===== config.mk =====
export PLATFORM = asap7
export DESIGN_NAME = controlador_de_interrupcoes
export DESIGN_NICKNAME = d
export VERILOG_FILES = /design/src/rtl/controlador_de_interrupcoes_pkg.sv /design/src/rtl/controlador_de_interrupcoes_contador_quantum.sv /design/src/rtl/controlador_de_interrupcoes.sv
export SDC_FILE = /design/constraint.sdc
export NUM_CORES = 1
export LEC_CHECK = 0
export ABC_CLOCK_PERIOD_IN_PS = 490
export BUFFER_PORTS_ARGS = -buffer_cell BUFx2_ASAP7_75t_R
export CORE_UTILIZATION = 54
export CORNER = WC
export DETAILED_ROUTE_END_ITERATION = 10
export MAX_ROUTING_LAYER = M5
export PLACE_DENSITY = 0.89
export RECOVER_POWER = 25
export SLEW_MARGIN = 20
export SYNTH_ARGS = -nofsm -noshare
export SYNTH_HDL_FRONTEND = slang
export SYNTH_SLANG_ARGS = --single-unit

===== constraint.sdc =====
# times in ps, capacitances in fF
create_clock -name clk -period 490 [get_ports clk]
set_input_delay 98 -clock clk [delete_from_list [all_inputs] [get_ports clk]]
set_output_delay 98 -clock clk [all_outputs]
set_load 5 [all_outputs]

===== src/rtl/controlador_de_interrupcoes_pkg.sv =====
// Shared types and constants for the interrupt/preemption controller.
// Pending-vector bit positions and the priority helper live here so the top stays readable.
package controlador_de_interrupcoes_pkg;

    typedef enum logic [1:0] {
        KERNEL = 2'd0,
        USER   = 2'd1,
        IRQ    = 2'd2
    } state_t;

    typedef enum logic [1:0] {
        INT_NONE    = 2'd0,
        INT_QUANTUM = 2'd1,
        INT_IO      = 2'd2,
        INT_DISK    = 2'd3
    } cause_t;

    localparam int unsigned DEFAULT_QUANTUM = 1000;

    localparam int unsigned P_TIMER = 0;
    localparam int unsigned P_IO    = 1;
    localparam int unsigned P_DISK  = 2;

    function automatic cause_t prio_cause(input logic [2:0] pend);
        cause_t c;
        c = INT_NONE;
        if (pend[P_DISK]) begin
            c = INT_DISK;
        end else if (pend[P_IO]) begin
            c = INT_IO;
        end else if (pend[P_TIMER]) begin
            c = INT_QUANTUM;
        end
        return c;
    endfunction

    function automatic logic [2:0] cause_mask(input cause_t c);
        logic [2:0] m;
        m = 3'b000;
        case (c)
            INT_DISK:    m[P_DISK]  = 1'b1;
            INT_IO:      m[P_IO]    = 1'b1;
            INT_QUANTUM: m[P_TIMER] = 1'b1;
            default:     m = 3'b000;
        endcase
        return m;
    endfunction

endpackage


===== src/rtl/controlador_de_interrupcoes_contador_quantum.sv =====
// Loadable quantum down-counter: pauses when not running, holds at zero, and pulses
// o_expire on the 1 -> 0 step.
module controlador_de_interrupcoes_contador_quantum #(
    parameter int unsigned QW = 16
) (
    input  logic          clk,
    input  logic          rst,
    input  logic          i_load,
    input  logic [QW-1:0] i_load_val,
    input  logic          i_run,
    output logic [QW-1:0] o_count,
    output logic          o_expire
);

    logic [QW-1:0] r_count;
    logic [QW-1:0] w_count_next;

    assign o_expire = i_run && !i_load && (r_count == QW'(1));
    assign o_count  = r_count;

    always_comb begin
        w_count_next = r_count;
        if (i_load) begin
            w_count_next = i_load_val;
        end else if (i_run && (r_count != '0)) begin
            w_count_next = r_count - QW'(1);
        end
    end

    always_ff @(posedge clk or posedge rst) begin
        if (rst) begin
            r_count <= '0;
        end else begin
            r_count <= w_count_next;
        end
    end

endmodule


===== src/rtl/controlador_de_interrupcoes.sv =====
// Interrupt and preemption controller: quantum timer in user mode, sticky disk/input/timer
// requests, one prioritised interrupt delivered to the control unit at a time.
module controlador_de_interrupcoes #(
    parameter int unsigned QW              = 16,
    parameter int unsigned DEFAULT_QUANTUM = controlador_de_interrupcoes_pkg::DEFAULT_QUANTUM
) (
    input  logic          clk,
    input  logic          rst,
    input  logic          userMode,
    input  logic          kernelMode,
    input  logic          stall,
    input  logic          quantum_wr,
    input  logic [QW-1:0] quantum_data,
    input  logic          io_req,
    input  logic          disk_done,
    input  logic          ack,
    output logic          irq,
    output logic [31:0]   intc,
    output logic          user_active,
    output logic [QW-1:0] quantum_left
);

    import controlador_de_interrupcoes_pkg::*;

    state_t        r_state;
    state_t        w_state_next;
    cause_t        r_cause;
    cause_t        w_cause_next;
    logic [2:0]    r_pend;
    logic [2:0]    w_pend_next;
    logic [2:0]    w_pend_set;
    logic [2:0]    w_pend_clr;
    logic          r_io_q;
    logic [QW-1:0] r_quantum;
    logic          w_load;
    logic          w_run;
    logic          w_expire;
    logic [QW-1:0] w_load_val;

    // A fresh quantum_wr in the same cycle as userMode must take effect on this entry.
    assign w_load     = (r_state == KERNEL) && userMode;
    assign w_load_val = quantum_wr ? quantum_data : r_quantum;
    assign w_run      = (r_state == USER) && !stall && !kernelMode && (r_pend == 3'b000);

    controlador_de_interrupcoes_contador_quantum #(
        .QW(QW)
    ) u_contador_quantum (
        .clk        (clk),
        .rst        (rst),
        .i_load     (w_load),
        .i_load_val (w_load_val),
        .i_run      (w_run),
        .o_count    (quantum_left),
        .o_expire   (w_expire)
    );

    always_comb begin
        w_pend_set         = 3'b000;
        w_pend_set[P_DISK]  = disk_done;
        w_pend_set[P_IO]    = io_req & ~r_io_q;
        w_pend_set[P_TIMER] = w_expire;
        w_pend_clr         = ((r_state == IRQ) && ack) ? cause_mask(r_cause) : 3'b000;
        // Set is applied last so a same-cycle set survives the ack clear.
        w_pend_next        = (r_pend & ~w_pend_clr) | w_pend_set;
    end

    always_comb begin
        w_state_next = r_state;
        w_cause_next = r_cause;
        case (r_state)
            KERNEL: begin
                if (userMode) begin
                    w_state_next = USER;
                end
            end
            USER: begin
                if (kernelMode) begin
                    w_state_next = KERNEL;
                end else if (r_pend != 3'b000) begin
                    w_state_next = IRQ;
                    w_cause_next = prio_cause(r_pend);
                end
            end
            IRQ: begin
                if (ack) begin
                    w_state_next = KERNEL;
                    w_cause_next = INT_NONE;
                end
            end
            default: begin
                w_state_next = KERNEL;
                w_cause_next = INT_NONE;
            end
        endcase
    end

    always_ff @(posedge clk or posedge rst) begin
        if (rst) begin
            r_state   <= KERNEL;
            r_cause   <= INT_NONE;
            r_pend    <= 3'b000;
            r_io_q    <= 1'b0;
            r_quantum <= QW'(DEFAULT_QUANTUM);
        end else begin
            r_state <= w_state_next;
            r_cause <= w_cause_next;
            r_pend  <= w_pend_next;
            r_io_q  <= io_req;
            if (quantum_wr) begin
                r_quantum <= quantum_data;
            end
        end
    end

    assign irq         = (r_state == IRQ);
    assign user_active = (r_state == USER);
    assign intc        = {30'd0, r_cause};

endmodule


After elaboration in Yosys (flattened, before gate mapping):

Cells that the tools add are included.
W data, S select, Z words.

* output and inout bits: 50
* bits of input ports: 25
* register bits: 40
* word-level logic and storage cells: 60

* reduce and logical (&&, ||, !) cells: 18
* multiplexer cells: 18
* add/sub/neg operators: 1
* equal/unequal tests: 11
* bitwise operators: 6

Operator list (count)
* $mux W16: 3
* $eq A16 B1 Y1 const B: 1
* $mux W2: 8
* $reduce_bool A16 Y1: 1
* $sub A16 B1 Y16 const B: 1
* $pmux W2 S3: 2
* $logic_and A1 B1 Y1: 8
* $eq A2 B2 Y1 const B: 3
* $ne A2 B2 Y1 const B: 3
* $eq A2 B1 Y1 const B: 2
* $mux W1: 4
* $reduce_and A4 Y1: 1
* $and A3 B3 Y3: 1
* $logic_not A1 Y1: 3
* $logic_not A3 Y1: 1
* $mux W3: 1
* $ne A3 B2 Y1 const B: 1
* $not A3 Y3: 1
* $or A3 B3 Y3: 1
* $reduce_and A3 Y1: 1
* $reduce_bool A3 Y1: 1
* $logic_not A2 Y1: 1
* $ne A2 B1 Y1 const B: 1
* $not A1 Y1: 2
* 2 further kinds: 2

Longest topological paths before layout:

Gate-level depths: netlist (run 1).

* depth in word-level cells: 7
* depth in mapped cells: 8
* gate-level depth less buffers: 5

By module:

From an unflattened synthesis (run 1), not the netlist that was laid out.

* cells, all modules: 259
* area, all modules: 35.750 um^2

Modules (own cells, without submodules)
* controlador_de_interrupcoes_contador_quantum: instances 1, seq. area each 6.065 um^2, area an instance 18.575 um^2, cells each 136
* controlador_de_interrupcoes: instances 1, seq. area each 9.098 um^2, area an instance 17.175 um^2, cells each 123

Least setup slack after synthesis (run 1):

OpenSTA, ideal clock, no wires.

* path kind: register -> register
* from: reg u_contador_quantum.r_count[1] (netlist: u_contador_quantum.o_count[1])
* to: reg u_contador_quantum.r_count[6] (netlist: u_contador_quantum.o_count[6])
* buffers on the path: 2
* setup slack: 87.7 ps
* clock period less this slack: 402.3 ps
* required time: 479.4 ps
* arrival time: 391.8 ps
* setup time: 10.6 ps
* cell stages (with the launch flop): 8
* path through: DFFASRHQNx1 AND4x2 NAND2x2 OA21x2 BUFx6f AO21x1 OA211x2 BUFx6f

* cells in the longest elaborated chain, start to end: 3
* elaborated cells between the ends (all ways): 6
* those cells by class: add/sub: 1; mux: 2; reduce/logical: 3

RTL lines
* start: declaration: RTL line controlador_de_interrupcoes_contador_quantum.sv:15 `logic [QW-1:0] r_count;`
* start signal: assignment: RTL line controlador_de_interrupcoes_contador_quantum.sv:34 `r_count <= w_count_next;`
* $sub A16 B1 Y16 or $reduce_bool A16 Y1 (tied branches): RTL line controlador_de_interrupcoes_contador_quantum.sv:26, controlador_de_interrupcoes_contador_quantum.sv:25
* $mux W16 or $logic_and A1 B1 Y1 (tied branches): RTL line controlador_de_interrupcoes_contador_quantum.sv:25 `end else if (i_run && (r_count != '0)) begin`
* $mux W16 or $reduce_bool A2 Y1 (tied branches)

Several ways; a longest one is shown, not always the timed one. The select of a mux whose other input is x is not followed.
A chain may end at the register's enable or synchronous reset.

Worst setup path after layout (run 1):

* from: reg r_state[1]
* to: out irq

* cells in the longest elaborated chain, start to end: 1

RTL lines
* start: declaration: RTL line controlador_de_interrupcoes.sv:25 `state_t r_state;`
* start signal: assignment: RTL line controlador_de_interrupcoes.sv:105 `r_state <= w_state_next;`
* $eq A2 B2 Y1: RTL line controlador_de_interrupcoes.sv:115 `assign irq = (r_state == IRQ);`
* end: declaration: RTL line controlador_de_interrupcoes.sv:17 `output logic irq,`

No other way between the ends.

==> impl_metrics.csv, run 1 <==
group,metric,value,unit
power_and_ir_drop,ir_drop,1.49,mV
power_and_ir_drop,switchingPower,97.8,uW
run_status,status,"complete, but fails checks",
layout,syn_to_final_growth,17.1,%
route,num_vias,2474,
worst_hold_path,hold_end,"r_io_q",
yosys,async_reset_ff_share,100,%
setup_path,r2r_start,"r_state[0]",
power_and_ir_drop,p_comb_share,41.6,%
yosys,synth_common_cells,"40 x DFFASRHQNx1, 37 x BUFx2, 31 x INVx1",
clocking,postCtsSetupRepairBufs,0,
layout,final.fill_count,332,
timing,timing.slew.headroom,-39.8,%
timing,grt_setup_unrepaired,"no",
yosys,ys.flop_type,"DFFASRHQNx1",
clocking,clock_path_buffers,2,
layout,diodes,0,
floorplanning,start_util,55.7,%
floorplanning,ios,75,
floorplanning,coreArea,62.6,um^2
yosys,ys_seq_area_share,43.5,%
clocking,cts-root-buf,"BUFx2",
route,drcViolationCount,0,
power_and_ir_drop,p_int,140,uW
setup_path,critical_path_buf_inv_count,2,
placed_design,port_buffers,44,
timing,timing.hold.ws,11.5,ps
yosys,synth-seq-cells,40,
route,totalWireLength,645,um
timing,worst_pin_slew,447,ps
setup_path,critPathTopFamily,"flip-flops",
timing,hold_viol,0,
layout,fin_cells,402,
worst_hold_path,whs_path_depth,1,
power_and_ir_drop,p_leak,0.359,uW
layout,drive_gt1_share,30.2,%
grt,grt_usage,10.4,%
timing,fin_crit_sh,92.5,%
setup_path,r2r_end,"u_contador_quantum.o_count[7]",
timing,fin_crit,453,ps
grt,grt_pass1_wl,1050,um
placed_design,gp_congestion,0.587,
route,drtAntennaViolNets,0,
placed_design,dp_cells,394,
worst_hold_path,hold_path_startpoint,"io_req",
setup_path,reg2reg_setup_slack,51,ps
worst_hold_path,hold_path_class,"input port to flip-flop",
layout,final_nets,368,
yosys,yosys_warnings,1,
timing,max_freq,2210,MHz
yosys,avgSynthCellArea,0.136,um^2
clocking,clk_latency,80,ps
setup_path,crit_path_end_kind,"output pin",
setup_path,r2r_cells,5,
grt,grt_pass1_vias,2358,
clocking,hold_buffers,0,
floorplanning,fp.dieW,10.0,um
setup_path,start_kind,"flip-flop",
yosys,synth_area_leaders,"DFFASRHQNx1 44%, BUFx2 7.7%, AO21x1 6.5%, NOR2x1 5.5%, INVx1 3.9%",
route,wl_m2,232,um
yosys,synthDistinctLibCells,36,
timing,slew_viol_final,33,
floorplanning,die-height,10.0,um
clocking,cts_tree,"done",
grt,grt_start_max_net_pins,33,
power_and_ir_drop,power.density,5830,mW/mm^2
clocking,clkSinkCount,40,
setup_path,cp_max_fo,9,
clocking,cts_resized,0,
timing,final-setup-viol-count,0,
timing,clock_skew,8.53,ps
yosys,yosysTopAreaCellShare,43.5,%
yosys,netlist_instances,257,
power_and_ir_drop,pwr-share-seq,39.9,%
route,first_iter_violations,54,
route,route.m3.wl,302,um
power_and_ir_drop,swShare,41.1,%
route,wl_per_cell,1.60,um
layout,fin_util,65.2,%
grt,gr-total-overflow,0,
timing,tns,0,ps
run_status,violations,"slew limit",
route,dr.pass1.iters,2,
route,wl_m4,67,um
flow_run,cap_violations,0,
clocking,cts_buffers,5,
setup_path,crit_chain,"INVx1 > AND2x2 > BUFx2",
setup_path,cp_data_required_time,392,ps
yosys,yosysTopAreaCell,"DFFASRHQNx1",
yosys,syn-cell-area,34.8,um^2
setup_path,cpPeakStageDelay,141,ps
yosys,yosysMostFrequentCell,"DFFASRHQNx1",
setup_path,worstSetupPathType,"flip-flop to output pin",
route,vias_per_cell,6.15,
floorplanning,std_cell_rows,29,
floorplanning,design.die.area,101,um^2
placed_design,dpl.hpwl,506,um
setup_path,cp_slowest_cell,"DFFASRHQNx1",
clocking,clkTransAtPathRegs,55,ps
power_and_ir_drop,p_clk_share,18.5,%
setup_path,arrival,355,ps
clocking,cts_max_level,2,
## registers in the layout (all words and copies together), names as in the netlist
register / flops
r_pend: 3
r_cause: 2
r_quantum: 16
r_state: 2
u_contador_quantum.o_count: 16
r_io_q: 1
## metal layers
metal | track usage, % | share of wire (%) | up-vias
M7 | - | 0 | -
M3 | 15.1 | 47 | 184
M1 | - | - | 934
M2 | 18.1 | 36 | 1307
M5 | 3.40 | 6.5 | 0
M6 | - | 0 | 0
M4 | 2.65 | 10 | 49
## cells in the final DEF, fill, tap and decap left out
cell         Yosys  layout
BUFx6f           4       1
AOI21x1          2       2
OAI21x1          3       3
OR4x1            3       3
AO221x1          2       2
TIELOx1          1      30
AO32x1           2       2
AOI211x1         5       5
AOI22x1          1       1
OAI22x1          1       1
NOR2x1          22      22
OR2x2            3       3
AND3x4           1       1
BUFx8            0       2
AND4x2           7       7
AND4x1           6       6
OR5x1            2       2
AND2x2          13      13
NAND2x2          2       2
OA21x2           5       5
AND5x1           3       3
DFFASRHQNx1     40      40
NAND2x1          4       4
AND3x1           8       8
AO21x1          26      26
XNOR2x2          5       5
INVx1           31      31
AO221x2          1       1
OA211x2          2       2
AO21x2           1       1
BUFx2           37      59
NOR2x2           1       1
AO22x1           4       4
OR3x1            5       5
INVx3            0       1
TIEHIx1          1      40
## how the worst max path moves through the flow
stage,startpoint,end,depth (start not counted)
5_1_grt,r_state[0],user_active,3
4_1_cts,r_state[1],irq,3
6_report,r_state[1],irq,3
3_3_place_gp,r_state[0],u_contador_quantum.o_count[7],5
2_1_floorplan,u_contador_quantum.o_count[1],u_contador_quantum.o_count[6],7
3_5_place_dp,r_state[0],u_contador_quantum.o_count[7],5
## logic make-up (layout without fill, tap and decap cells)
family / Yosys count / in the layout / share of synthesized area [%]
AOI/OAI and AO/OA: 55 / 55 / 17.5
other: 2 / 70 / 0.251
and+or+nand+nor: 80 / 80 / 22.3
DFF: 40 / 40 / 43.5
xor gates and xnor gates: 5 / 5 / 2.30
buffers and inverters: 75 / 94 / 14.1
## power groups by stage
| stage | logic [uW] | registers [uW] | clock network [uW] |
|---|---|---|---|
| 2_1_floorplan | 79.1 | 97.6 | 0 |
| 3_3_place_gp | 98.1 | 96.3 | 0 |
| 3_5_place_dp | 98.9 | 96.6 | 0 |
| 4_1_cts | 99.1 | 94.7 | 44.1 |
| 5_1_grt | 104 | 95.9 | 46.5 |
| 6_report | 99.0 | 94.9 | 43.9 |
## metrics by stage
step / total power (uW) / instance area (um^2) / setup WS, ps
2_1_floorplan: 177 / 37.8 / 87.7
3_3_place_gp: 194 / 40.0 / 66.3
3_5_place_dp: 195 / 40.0 / 57.8
4_1_cts: 238 / 40.8 / 39.5
5_1_grt: 246 / 40.8 / 25.7
6_report: 238 / 40.8 / 36.9
## area by class of cell
| type | instances | area, um^2 | share of cell area (%) |
|---|---|---|---|
| Clock buffer | 7 | 0.714 | 1.75 |
| Timing Repair Buffer | 55 | 4.08 | 10.0 |
| Inverter | 31 | 1.36 | 3.32 |
| Multi-Input combinational cell | 140 | 14.7 | 35.9 |
| Tap cell | 58 | 1.69 | 4.15 |
| Sequential cell | 40 | 15.2 | 37.2 |
| Tie cell | 70 | 3.06 | 7.51 |
| Clock inverter | 1 | 0.0729 | 0.179 |
Note: power is estimated with default switching activity, not from simulation.
==> inputs of run 2 (changes only) <==
CORE_UTILIZATION = 30   (was 54)
PLACE_DENSITY = 0.59   (was 0.89)
==> run 2 against run 1 <==
  * The run still ends with slew limit unresolved
  * Register-to-register slack barely moved
  * Combinational power is 1% lower
  * Core utilization is 29 points lower
  * Via count decreased by 0.12%
  * Sequential share of layout area decreased by 0.55 points
  * Final area up 1.5%
  * Non-clock buffer count is the same
  * Cell count is 5.0% higher
  * Die area rose by 62%
  * Total power is 1.8% higher
  * Hold slack improved by 3.9 ps
  * Global-route usage down 3.5 points
  * Critical path type unchanged
  * Highest routed layer unchanged
==> impl_metrics.csv, run 2 (same netlist as run 1, synthesis figures left out) <==
group,metric,value,unit
timing,grt_setup_unrepaired,"no",
timing,fin_ws,42.7,ps
run_status,violations,"slew limit",
setup_path,cp_slowest_cell,"DFFASRHQNx1",
timing,hold_viol,0,
run_status,status,"complete, but fails checks",
layout,diodes,0,
grt,gr-total-overflow,0,
floorplanning,ios,75,
placed_design,place_area,40.6,um^2
clocking,clk_latency,81,ps
clocking,cts_resized,0,
clocking,cts_tree,"done",
grt,grt_pass1_wl,1120,um
route,first_iter_violations,26,
clocking,cts_max_level,2,
route,route.m3.wl,334,um
setup_path,cp_data_required_time,392,ps
clocking,postCtsSetupRepairBufs,0,
clocking,clock_path_buffers,2,
timing,max_freq,2240,MHz
setup_path,arrival,349,ps
placed_design,preCtsSetupSlack,53.6,ps
floorplanning,std_cell_rows,39,
worst_hold_path,hold_path_class,"input port to flip-flop",
setup_path,crit_path_end_kind,"output pin",
clocking,clkTransAtPathRegs,35,ps
route,num_vias,2471,
setup_path,cp_max_fo,9,
setup_path,crit_chain,"INVx1 > AND2x2 > BUFx2",
route,totalWireLength,704,um
setup_path,start_kind,"flip-flop",
placed_design,gp_congestion,0.578,
timing,tns,0,ps
placed_design,dpl.hpwl,552,um
clocking,clkSinkCount,40,
route,drcViolationCount,0,
setup_path,cpPeakStageDelay,135,ps
layout,mostFrequentLayoutCell,"BUFx2",
power_and_ir_drop,power.density,5840,mW/mm^2
flow_run,cap_violations,0,
floorplanning,die-height,12.8,um
setup_path,critical_path_buf_inv_count,2,
clocking,cts-root-buf,"BUFx4",
power_and_ir_drop,p_leak,0.361,uW
route,vias_per_cell,5.86,
grt,grt_start_max_net_pins,28,
timing,slew_viol_final,28,
setup_path,critPathTopFamily,"flip-flops",
layout,final_nets,368,
route,drtAntennaViolNets,0,
placed_design,port_buffers,44,
setup_path,worstSetupPathType,"flip-flop to output pin",
layout,final.fill_count,589,
grt,grt_usage,6.88,%
timing,fin_crit_sh,91.3,%
power_and_ir_drop,ir_drop,1.96,mV
floorplanning,start_util,30.8,%
clocking,hold_buffers,0,
layout,syn_to_final_growth,18.9,%
timing,worst_pin_slew,403,ps
floorplanning,coreArea,113,um^2
layout,drive_gt1_share,30.2,%
layout,final_area,41.4,um^2
route,wl_m2,267,um
layout,mostFrequentLayoutCells,"54 x BUFx2, 40 x DFFASRHQNx1, 40 x TIEHIx1, 31 x INVx1, 30 x TIELOx1",
route,dr.pass1.iters,4,
timing,timing.slew.headroom,-25.9,%
route,wl_m4,58,um
floorplanning,fp.dieW,12.8,um
timing,clock_skew,5.50,ps
grt,grt_pass1_vias,2396,
floorplanning,design.die.area,163,um^2
timing,final-setup-viol-count,0,
clocking,cts_buffers,5,
route,wl_per_cell,1.67,um
timing,fin_crit,447,ps
route,maxUsedRoutingLayer,"M5",
==> run 2: cell types whose count changed in the layout (fill, tap and decap cells not counted) <==
cell	delta
BUFx10	+1
BUFx2	-5
BUFx3	+2
BUFx4	+5
BUFx6f	-1
BUFx8	-2
==> run 2: through the flow <==
step                cells  utilization [%]  hold WS [ps]  power, uW
finish                422             36.6          15.5        242
global route          422             36.6          10.5        252
CTS                   422             36.6          13.2        244
detailed placement    414             35.8          90.3        196
global placement      414             35.8          86.0        195
floorplan             325                -          79.1        177
==> run 2: where the power goes <==
part	total [uW]	internal (uW)	switching, uW	leakage [uW]
combinational	97.9	38.3	59.3	0.250
clock	48.2	23.3	24.9	0.0145
sequential	95.9	81.5	14.2	0.0958
==> run 2: final cells by class <==
type / count / area [um^2] / share of cell area [%]
tap: 78 / 2.27 / 5.49
clock buffer: 7 / 0.787 / 1.90
sequential: 40 / 15.2 / 36.6
timing repair buffer: 55 / 4.04 / 9.75
inverter: 31 / 1.36 / 3.27
multi-input combinational: 140 / 14.7 / 35.4
clock inverter: 1 / 0.0729 / 0.176
tie: 70 / 3.06 / 7.39
==> run 2: path summary, 6_finish.rpt <==
check                                start                             to  slack, ps  cells after the start
min in group asynchronous              rst  u_contador_quantum.o_count[7]        123                      2
worst min-delay path                io_req                         r_io_q         15                      1
worst max register to register  r_state[0]  u_contador_quantum.o_count[7]         50                      5
worst min register to register  r_cause[0]                     r_cause[0]         90                      1
max in group asynchronous              rst                   r_quantum[2]        188                      3
worst max-delay path            r_state[1]                            irq         43                      3
==> run 2: per-layer routing <==
layer	vias to the layer above	track usage, %
M1	934	-
M2	1317	11.4
M3	164	10.3
M4	56	1.87
M5	0	2.36
M6	0	-
M7	-	-
==> inputs of run 3 (changes only) <==
CORE_MARGIN = 1.5   (was default)
CTS_BUF_LIST = BUFx4_ASAP7_75t_R BUFx8_ASAP7_75t_R   (was default)
GPL_TIMING_DRIVEN = 0   (was default)
==> run 3 against run 2 <==
  * The run now ends clean
  * Critical path depth unchanged
  * Critical endpoint unchanged
  * Sequential share of layout area down 2.2 points
  * Hold slack worse by 1.0 ps
  * Routed wire length up 8.1%
  * Non-clock buffer count up 33
  * Cell count up 7.8%
  * Core utilization up 2.3 points
  * First-iteration DRC count rose to 2.9 times the previous value
  * Flip-flop and latch count unchanged
==> impl_metrics.csv, run 3 (same netlist as run 1, synthesis figures left out) <==
group,metric,value,unit
setup_path,worstSetupPathType,"flip-flop to output pin",
clocking,clkSinkCount,40,
floorplanning,start_util,30.8,%
floorplanning,die-height,13.8,um
route,totalWireLength,761,um
run_status,status,"complete, no violations",
clocking,clk_latency,81,ps
route,drcViolationCount,0,
placed_design,preCtsSetupSlack,53.4,ps
route,first_iter_violations,76,
route,num_vias,2529,
layout,final_area,44.0,um^2
layout,mostFrequentLayoutCells,"81 x BUFx2, 40 x DFFASRHQNx1, 40 x TIEHIx1, 31 x INVx1, 30 x TIELOx1",
power_and_ir_drop,ir_drop,1.66,mV
layout,mostFrequentLayoutCell,"BUFx2",
timing,final-setup-viol-count,0,
route,vias_per_cell,5.56,
placed_design,port_buffers,43,
grt,grt_pass1_vias,2338,
grt,gr-usage-m3,8.65,%
clocking,cts_tree,"done",
floorplanning,std_cell_rows,39,
timing,clock_skew,5.73,ps
layout,syn_to_final_growth,26.4,%
clocking,hold_buffers,0,
timing,timing.slew.headroom,21.0,%
power_and_ir_drop,p_leak,0.443,uW
setup_path,start_kind,"flip-flop",
timing,fin_crit_sh,91.1,%
route,dr.pass1.iters,4,
timing,grt_setup_unrepaired,"no",
timing,fin_ws,43.7,ps
layout,final_nets,401,
setup_path,cp_max_fo,9,
floorplanning,fp.dieW,13.8,um
power_and_ir_drop,power.density,5450,mW/mm^2
grt,grt_start_max_net_pins,24,
worst_hold_path,hold_path_class,"input port to flip-flop",
clocking,cts-root-buf,"BUFx4",
grt,use_m2,11.1,%
route,wl_per_cell,1.67,um
grt,m4_usage,1.85,%
floorplanning,coreArea,113,um^2
clocking,clock_path_buffers,2,
route,drtAntennaViolNets,0,
clocking,cts_buffers,5,
timing,tns,0,ps
placed_design,dpl.hpwl,599,um
setup_path,arrival,348,ps
setup_path,crit_path_end_kind,"output pin",
timing,max_freq,2240,MHz
clocking,postCtsSetupRepairBufs,0,
grt,grt_usage,6.33,%
grt,gr-total-overflow,0,
clocking,cts_resized,0,
timing,slew_viol_final,0,
grt,top_usage_layer,"M2",
placed_design,gp_congestion,0.581,
timing,hold_viol,0,
flow_run,cap_violations,0,
floorplanning,ios,75,
placed_design,place_area,43.5,um^2
grt,grt_pass1_wl,1200,um
timing,fin_crit,446,ps
clocking,cts_max_level,2,
timing,worst_pin_slew,253,ps
clocking,clkTransAtPathRegs,36,ps
setup_path,cp_data_required_time,392,ps
layout,diodes,0,
layout,final.fill_count,610,
layout,drive_gt1_share,36.3,%
floorplanning,design.die.area,190,um^2
## run 3: report_power, final
group          switching, uW  internal [uW]  total, uW  leakage [uW]
sequential              16.9           81.5       98.5        0.0958
clock                   24.4           18.4       42.7        0.0117
combinational           57.3           41.0       98.7         0.336
total                   98.6            141        240         0.443
## run 3: worst paths after layout
path | start | end | depth (start not counted) | slack, ps
max | r_state[1] | irq | 3 | 44
min | io_req | r_io_q | 1 | 14
max reg2reg | u_contador_quantum.o_count[0] | u_contador_quantum.o_count[7] | 5 | 48
min reg2reg | r_cause[0] | r_cause[0] | 1 | 86
max in group asynchronous | rst | r_quantum[3] | 3 | 184
min in group asynchronous | rst | r_state[1] | 2 | 76
## run 3: worst max-delay path, cell delays in order, from the launching register on
cell	delay [ps]
DFFASRHQNx1	134
INVx1	48
AND2x2	41
BUFx2	43
## run 3: metrics by stage
step	utilization [%]	cells	hold slack, ps	power [uW]
final	38.9	455	14.5	240
after global routing	38.9	455	10.2	250
after CTS	39.1	455	13.2	242
after detailed placement	38.4	447	86.7	200
after global placement	38.2	446	86.0	199
after floorplan	-	325	79.1	177
## run 3: area by class of cell
class                           count  area, um^2  share of cell area [%]
Clock inverter                      2       0.131                   0.298
Tap cell                           78        2.27                    5.17
Inverter                           31        1.36                    3.08
Tie cell                           70        3.06                    6.95
Sequential cell                    40        15.2                    34.4
Clock buffer                        6       0.612                    1.39
Multi-Input combinational cell    140        14.7                    33.3
Buffer                             44        3.57                    8.11
Timing Repair Buffer               44        3.21                    7.28
## run 3: per-layer routing
| layer | wire [um] | up-vias |
|---|---|---|
| M3 | 344 | 148 |
| M4 | 64 | 46 |
| M7 | 0 | - |
| M6 | 0 | 0 |
| M2 | 308 | 1335 |
| M1 | - | 1000 |
| M5 | 44 | 0 |
